===== src/rtl/fifo_rr_drain_arbiter_if.sv =====
`default_nettype none
// ============================================================================
// Module   : fifo_rr_drain_arbiter_if
// Brief    : FIFO-bank and output-stream signal bundle for the drain arbiter.
// Revision : 1.0 - initial release
// ============================================================================
interface fifo_rr_drain_arbiter_if #(
  parameter int N     = 4,
  parameter int WIDTH = 8
);
  localparam int W_SRC = (N > 1) ? $clog2(N) : 1;

  logic [N-1:0]       fifo_empty_i;
  logic [N*WIDTH-1:0] fifo_data_i;
  logic [N-1:0]       fifo_rd_en_o;
  logic               m_valid_o;
  logic               m_ready_i;
  logic [WIDTH-1:0]   m_data_o;
  logic [W_SRC-1:0]   m_src_o;
  logic               busy_o;

  // master: the arbiter itself; slave: the FIFO bank plus downstream consumer
  modport master (
    input  fifo_empty_i, fifo_data_i, m_ready_i,
    output fifo_rd_en_o, m_valid_o, m_data_o, m_src_o, busy_o
  );
  modport slave (
    output fifo_empty_i, fifo_data_i, m_ready_i,
    input  fifo_rd_en_o, m_valid_o, m_data_o, m_src_o, busy_o
  );
endinterface
`default_nettype wire


===== src/rtl/fifo_rr_drain_arbiter.sv =====
`default_nettype none
// ============================================================================
// Module   : fifo_rr_drain_arbiter
// Brief    : Round-robin drain of N show-ahead FIFOs into one valid/ready
//            stream, up to BURST words per grant, source-tagged output.
// Revision : 1.0 - initial release
// ============================================================================
module fifo_rr_drain_arbiter #(
  parameter int N     = 4,
  parameter int WIDTH = 8,
  parameter int BURST = 2
) (
  input  logic                    clk_i,
  input  logic                    rst_i,
  fifo_rr_drain_arbiter_if.master bus
);
  localparam int W_SRC = (N > 1) ? $clog2(N) : 1;
  localparam int CNT_W = (BURST > 1) ? $clog2(BURST) : 1;

  localparam int         STATE_W = 1;
  localparam logic [STATE_W-1:0] S_IDLE  = 1'b0;
  localparam logic [STATE_W-1:0] S_GRANT = 1'b1;

  logic [STATE_W-1:0] r_state;
  logic [STATE_W-1:0] w_next_state;
  logic [W_SRC-1:0]   r_last_grant;
  logic [W_SRC-1:0]   r_grant;
  logic [CNT_W-1:0]   r_burst_cnt;
  logic               r_valid;
  logic [WIDTH-1:0]   r_data;
  logic [W_SRC-1:0]   r_src;

  logic               w_found;
  logic [W_SRC-1:0]   w_search_idx;
  logic               w_load;
  logic               w_grant_empty;
  logic               w_pop;
  logic               w_release;
  logic [WIDTH-1:0]   w_head;

  // Scan downward so the lowest offset from last_grant wins.
  always_comb begin
    logic [W_SRC-1:0] v_idx;
    w_found      = 1'b0;
    w_search_idx = '0;
    for (int k = N; k >= 1; k--) begin
      v_idx = W_SRC'((int'(r_last_grant) + k) % N);
      if (!bus.fifo_empty_i[v_idx]) begin
        w_found      = 1'b1;
        w_search_idx = v_idx;
      end
    end
  end

  assign w_load        = ~r_valid | bus.m_ready_i;
  assign w_grant_empty = bus.fifo_empty_i[r_grant];
  assign w_pop         = (r_state == S_GRANT) & w_load & ~w_grant_empty & ~rst_i;
  assign w_release     = (r_state == S_GRANT) &
                         ((w_pop & (r_burst_cnt == CNT_W'(BURST - 1))) | w_grant_empty);
  assign w_head        = bus.fifo_data_i[int'(r_grant) * WIDTH +: WIDTH];

  always_ff @(posedge clk_i) begin
    if (rst_i) begin
      r_state      <= S_IDLE;
      r_last_grant <= W_SRC'(N - 1);
      r_grant      <= '0;
      r_burst_cnt  <= '0;
    end else begin
      r_state <= w_next_state;
      if ((r_state == S_IDLE) && w_found) begin
        r_grant     <= w_search_idx;
        r_burst_cnt <= '0;
      end
      if (w_pop) begin
        r_burst_cnt <= r_burst_cnt + CNT_W'(1);
      end
      if (w_release) begin
        r_last_grant <= r_grant;
      end
    end
  end

  always_comb begin
    w_next_state = r_state;
    case (r_state)
      S_IDLE:  if (w_found)   w_next_state = S_GRANT;
      S_GRANT: if (w_release) w_next_state = S_IDLE;
      default:                w_next_state = S_IDLE;
    endcase
  end

  // Output register only advances when empty or being consumed.
  always_ff @(posedge clk_i) begin
    if (rst_i) begin
      r_valid <= 1'b0;
      r_data  <= '0;
      r_src   <= '0;
    end else if (w_load) begin
      if (w_pop) begin
        r_valid <= 1'b1;
        r_data  <= w_head;
        r_src   <= r_grant;
      end else begin
        r_valid <= 1'b0;
      end
    end
  end

  always_comb begin
    bus.fifo_rd_en_o = '0;
    if (w_pop) begin
      bus.fifo_rd_en_o[r_grant] = 1'b1;
    end
    bus.busy_o    = (r_state == S_GRANT);
    bus.m_valid_o = r_valid;
    bus.m_data_o  = r_data;
    bus.m_src_o   = r_src;
  end
endmodule
`default_nettype wire


===== src/flat_wrapper.sv =====
// flat-port wrapper written by rule: the top's interface ports become plain ports
module fifo_rr_drain_arbiter_flat 
#(
  parameter int N     = 4,
  parameter int WIDTH = 8,
  parameter int BURST = 2
)
  (clk_i, rst_i, bus_fifo_empty_i, bus_fifo_data_i, bus_m_ready_i, bus_fifo_rd_en_o, bus_m_valid_o, bus_m_data_o, bus_m_src_o, bus_busy_o);
  fifo_rr_drain_arbiter_if #(.N(N), .WIDTH(WIDTH)) bus_i ();
  input  logic clk_i;
  input  logic rst_i;
  input wire logic [$bits(bus_i.fifo_empty_i)-1:0] bus_fifo_empty_i;
  input wire logic [$bits(bus_i.fifo_data_i)-1:0] bus_fifo_data_i;
  input wire logic [$bits(bus_i.m_ready_i)-1:0] bus_m_ready_i;
  output wire logic [$bits(bus_i.fifo_rd_en_o)-1:0] bus_fifo_rd_en_o;
  output wire logic [$bits(bus_i.m_valid_o)-1:0] bus_m_valid_o;
  output wire logic [$bits(bus_i.m_data_o)-1:0] bus_m_data_o;
  output wire logic [$bits(bus_i.m_src_o)-1:0] bus_m_src_o;
  output wire logic [$bits(bus_i.busy_o)-1:0] bus_busy_o;
  assign bus_i.fifo_empty_i = bus_fifo_empty_i;
  assign bus_i.fifo_data_i = bus_fifo_data_i;
  assign bus_i.m_ready_i = bus_m_ready_i;
  assign bus_fifo_rd_en_o = bus_i.fifo_rd_en_o;
  assign bus_m_valid_o = bus_i.m_valid_o;
  assign bus_m_data_o = bus_i.m_data_o;
  assign bus_m_src_o = bus_i.m_src_o;
  assign bus_busy_o = bus_i.busy_o;
  fifo_rr_drain_arbiter #(.N(N), .WIDTH(WIDTH), .BURST(BURST)) u_core (.clk_i(clk_i), .rst_i(rst_i), .bus(bus_i));
endmodule

===== config.mk =====
export PLATFORM = asap7
export DESIGN_NAME = fifo_rr_drain_arbiter_flat
export DESIGN_NICKNAME = d
export VERILOG_FILES = /design/src/rtl/fifo_rr_drain_arbiter_if.sv /design/src/rtl/fifo_rr_drain_arbiter.sv /design/src/flat_wrapper.sv
export SDC_FILE = /design/constraint.sdc
export NUM_CORES = 1
export LEC_CHECK = 0
export ABC_CLOCK_PERIOD_IN_PS = 260
export BUFFER_PORTS_ARGS = -buffer_cell BUFx2_ASAP7_75t_R
export CORE_ASPECT_RATIO = 0.8
export CORE_MARGIN = 1.2
export CORE_UTILIZATION = 40
export CORNER = BC
export DETAILED_ROUTE_END_ITERATION = 16
export GPL_TIMING_DRIVEN = 0
export PLACE_DENSITY = 0.77
export SETUP_SLACK_MARGIN = 2.0
export SLEW_MARGIN = 0
export SYNTH_ARGS = -nofsm -noshare
export SYNTH_HDL_FRONTEND = slang
export SYNTH_SLANG_ARGS = --single-unit

===== constraint.sdc =====
# times in ps, capacitances in fF
create_clock -name clk_i -period 260 [get_ports clk_i]
set_input_delay 39 -clock clk_i [delete_from_list [all_inputs] [get_ports clk_i]]
set_output_delay 39 -clock clk_i [all_outputs]
set_load 1 [all_outputs]

==> out/metrics.cfg <==
[sta]
hold_viol = 0
fmax_ghz = 4.18
slew_viol_final = 0
fin_skew_ps = 2.79
rsz0062_at_grt = false
maxSlewHeadroom_pct = 85.3
setup_tns_ps = 0
worstMarginPinSlew_ps = 47.1
min_period_ps = 239
finalWorstSetupSlack_ps = 21.0
finalSetupViolCount = 0
min_period_over_period_pct = 91.9

[critical_path]
crit_cells = 6
crit_path_end_kind = output port
slowest_stage = DFFHQNx1
timing.rr.end = u_core.bus.m_data_o[5]
cp.required_ps = 221
reg2reg_from = u_core.r_grant[0]
ff2ff_setup_slack_ps = 73
critPathBufInv = 1
r2r_cells = 6
cp_top_family = simple AND/OR/NAND/NOR gates
path_cells = NAND2x1 -> OA211x2 -> OA21x2 -> AND3x1 -> AND3x1 -> BUFx2
start_kind = flip-flop
cp_max_fo = 6
slowest_delay_ps = 52
critPathArrivalTime_ps = 200
worstSetupPathType = reg -> out
startpoint = u_core.r_grant[0]
cpMostUsedCell = AND3x1

[synth]
yosysTopAreaCellShare_pct = 27.7
synth_nets = 203
yosysWarningCount = 1
ys.flop_type = DFFHQNx1
synthTopCellsByCount = 21 x AO21x1, 21 x INVx1, 18 x AND2x2
synth_compound_area_share_pct = 31.8
synth_comb_area_leader = compound AO/OA/AOI/OAI gates
synth.area.top_cells = DFFHQNx1 28%, AO21x1 10%, OA211x2 9.8%
synthCells = 164
async_flop_share_pct = 0
synthesis.area_um2 = 17.9
yosys.area.top_type = DFFHQNx1
synthXorXnorAreaFrac_pct = 0
synthSimpleGateAreaFrac_pct = 30.9
synth-seq-cells = 17
yosys.area_share.adder_pct = 0
ys_types = 22
syn_avg_cell_area_um2 = 0.109
ys_seq_area_share_pct = 27.7

[cts]
clkSinkCount = 17
clockBufferDepth = 2
cts_resized = 0
clockRootBuffer = BUFx2
clk_latency_ps = 33
h-tree-depth = 1
post-cts-setup-buffers = 0
cts_tree = built
cts.hold.buffers_added = 0
clk_pin_slew_worst_paths_ps = 23
cts_buffers = 3

[placed_design]
pre_cts_ws_ps = 54.8
port-buffer-count = 54
dp_hpwl_um = 333
gp_congestion = 0.506
dp_cells = 260

[power_and_ir_drop]
power.total_mw = 0.352
p_per_area_mw_per_mm2 = 15000
peakVddDrop_mv = 3.86
p_switching_mw = 0.111
p_int_mw = 0.241
p_leak_nw = 15.3
swShare_pct = 31.6
p_comb_share_pct = 42.4
power_frac_seq_pct = 36.5
clkPwrFrac_pct = 21.1

[drt]
wl_um = 402
ant_nets = 0
post-route-drc-count = 0
wl_per_cell_um = 1.52
vias_per_cell = 5.95
dr.pass1.iters = 4
vias = 1570
drt_iter0_drc = 44

[die]
start_util_pct = 42.6
std_cell_rows = 21
core-area_um2 = 41.9
die_y_um = 8.38
die_width_um = 9.87
io_pins = 55
die-area_um2 = 82.7

[cells_and_area]
antenna_cells = 0
drive_gt1_share_pct = 54.5
final_util_pct = 56.0
final-seq-area_um2 = 4.96
areaGrowthSynthToFinish_pct = 31.4
fill_cells = 268
multiInputGateArea_um2 = 11.2
layout.cells.non_filler = 264
nets = 262

[grt]
grt.overflow.total = 0
grt_pass1_wl_um = 637
grt_pass1_vias = 1511
track_usage_pct = 5.98
grt_max_degree = 11

[outcome]
status = finished, final reports clean

[worst_hold_path]
worstHoldPathCells = 2
holdCritStartpoint = rst_i
whs_endpoint = u_core.r_burst_cnt
min_path_type = in -> reg

[job]
drv_cap = 0

-- sequential cells by signal, summed over array words and instances, names as in the netlist --
| signal | flops |
|---|---|
| u_core.bus.busy_o | 1 |
| u_core.bus.m_data_o | 8 |
| u_core.bus.m_src_o | 2 |
| u_core.bus.m_valid_o | 1 |
| u_core.r_burst_cnt | 1 |
| u_core.r_grant | 2 |
| u_core.r_last_grant | 2 |
-- logic make-up (layout without fill, tap and decap cells) --
family / Yosys count / in the layout
AO/OA/AOI/OAI: 55 / 55
flip-flops: 17 / 17
AND/OR/NAND/NOR: 61 / 61
buffers and inverters: 31 / 89
-- how the worst max path moves through the flow --
stage | end | slack (ps)
floorplan | bus_fifo_rd_en_o[0] | 79
global placement | bus_fifo_rd_en_o[2] | 55
detailed placement | bus_fifo_rd_en_o[1] | 55
CTS | bus_fifo_rd_en_o[1] | 21
global route | bus_fifo_rd_en_o[2] | 13
finish | bus_fifo_rd_en_o[1] | 21
-- layout make-up --
class                   instances  share of cell area (%)
multi-input cells             116                    47.7
flip-flops and latches         17                    21.1
repair buffers                 54                    16.8
well taps                      42                    5.21
inverters                      22                    4.16
plain buffers                   9                    3.10
clock buffers                   4                    1.92
-- layer usage --
metal  vias up  GRT usage, %  routed length, µm
M7           -             0                  0
M6           0             0                  0
M5           0          3.83                 32
M4          32          1.74                 36
M3          94          9.89                159
M2         774          14.2                173
M1         670             -                  -
-- layout by cell type (no fill, tap or decap) --
cell type / instances
OA211x2: 15
AO32x1: 1
OAI21x1: 4
BUFx2: 65
AND2x2: 18
INVx2: 1
NAND2x1: 6
AND5x1: 1
OA21x2: 12
OR2x2: 8
NOR3x1: 1
AOI211x1: 1
NOR2x1: 11
BUFx6f: 1
OR3x1: 7
INVx1: 21
DFFHQNx1: 17
AO21x1: 21
AOI21x1: 1
BUFx12: 1
AND3x1: 7
NAND3x1: 1
AND4x1: 1
-- power by group through the flow --
stage / logic, mW / clock network, mW / registers (mW)
floorplan: 0.116 / 0 / 0.131
global placement: 0.149 / 0 / 0.132
detailed placement: 0.150 / 0 / 0.132
CTS: 0.150 / 0.0741 / 0.128
global route: 0.157 / 0.0772 / 0.129
finish: 0.149 / 0.0741 / 0.128
-- per-stage QoR --
stage | cell area, µm² | hold WS [ps]
after CTS | 23.5 | 11.7
after floorplan | 17.9 | 33.7
after global placement | 23.0 | 46.6
final | 23.5 | 12.0
after global routing | 23.5 | 11.8
after detailed placement | 23.0 | 47.3
Note: power is estimated with default switching activity, not from simulation.
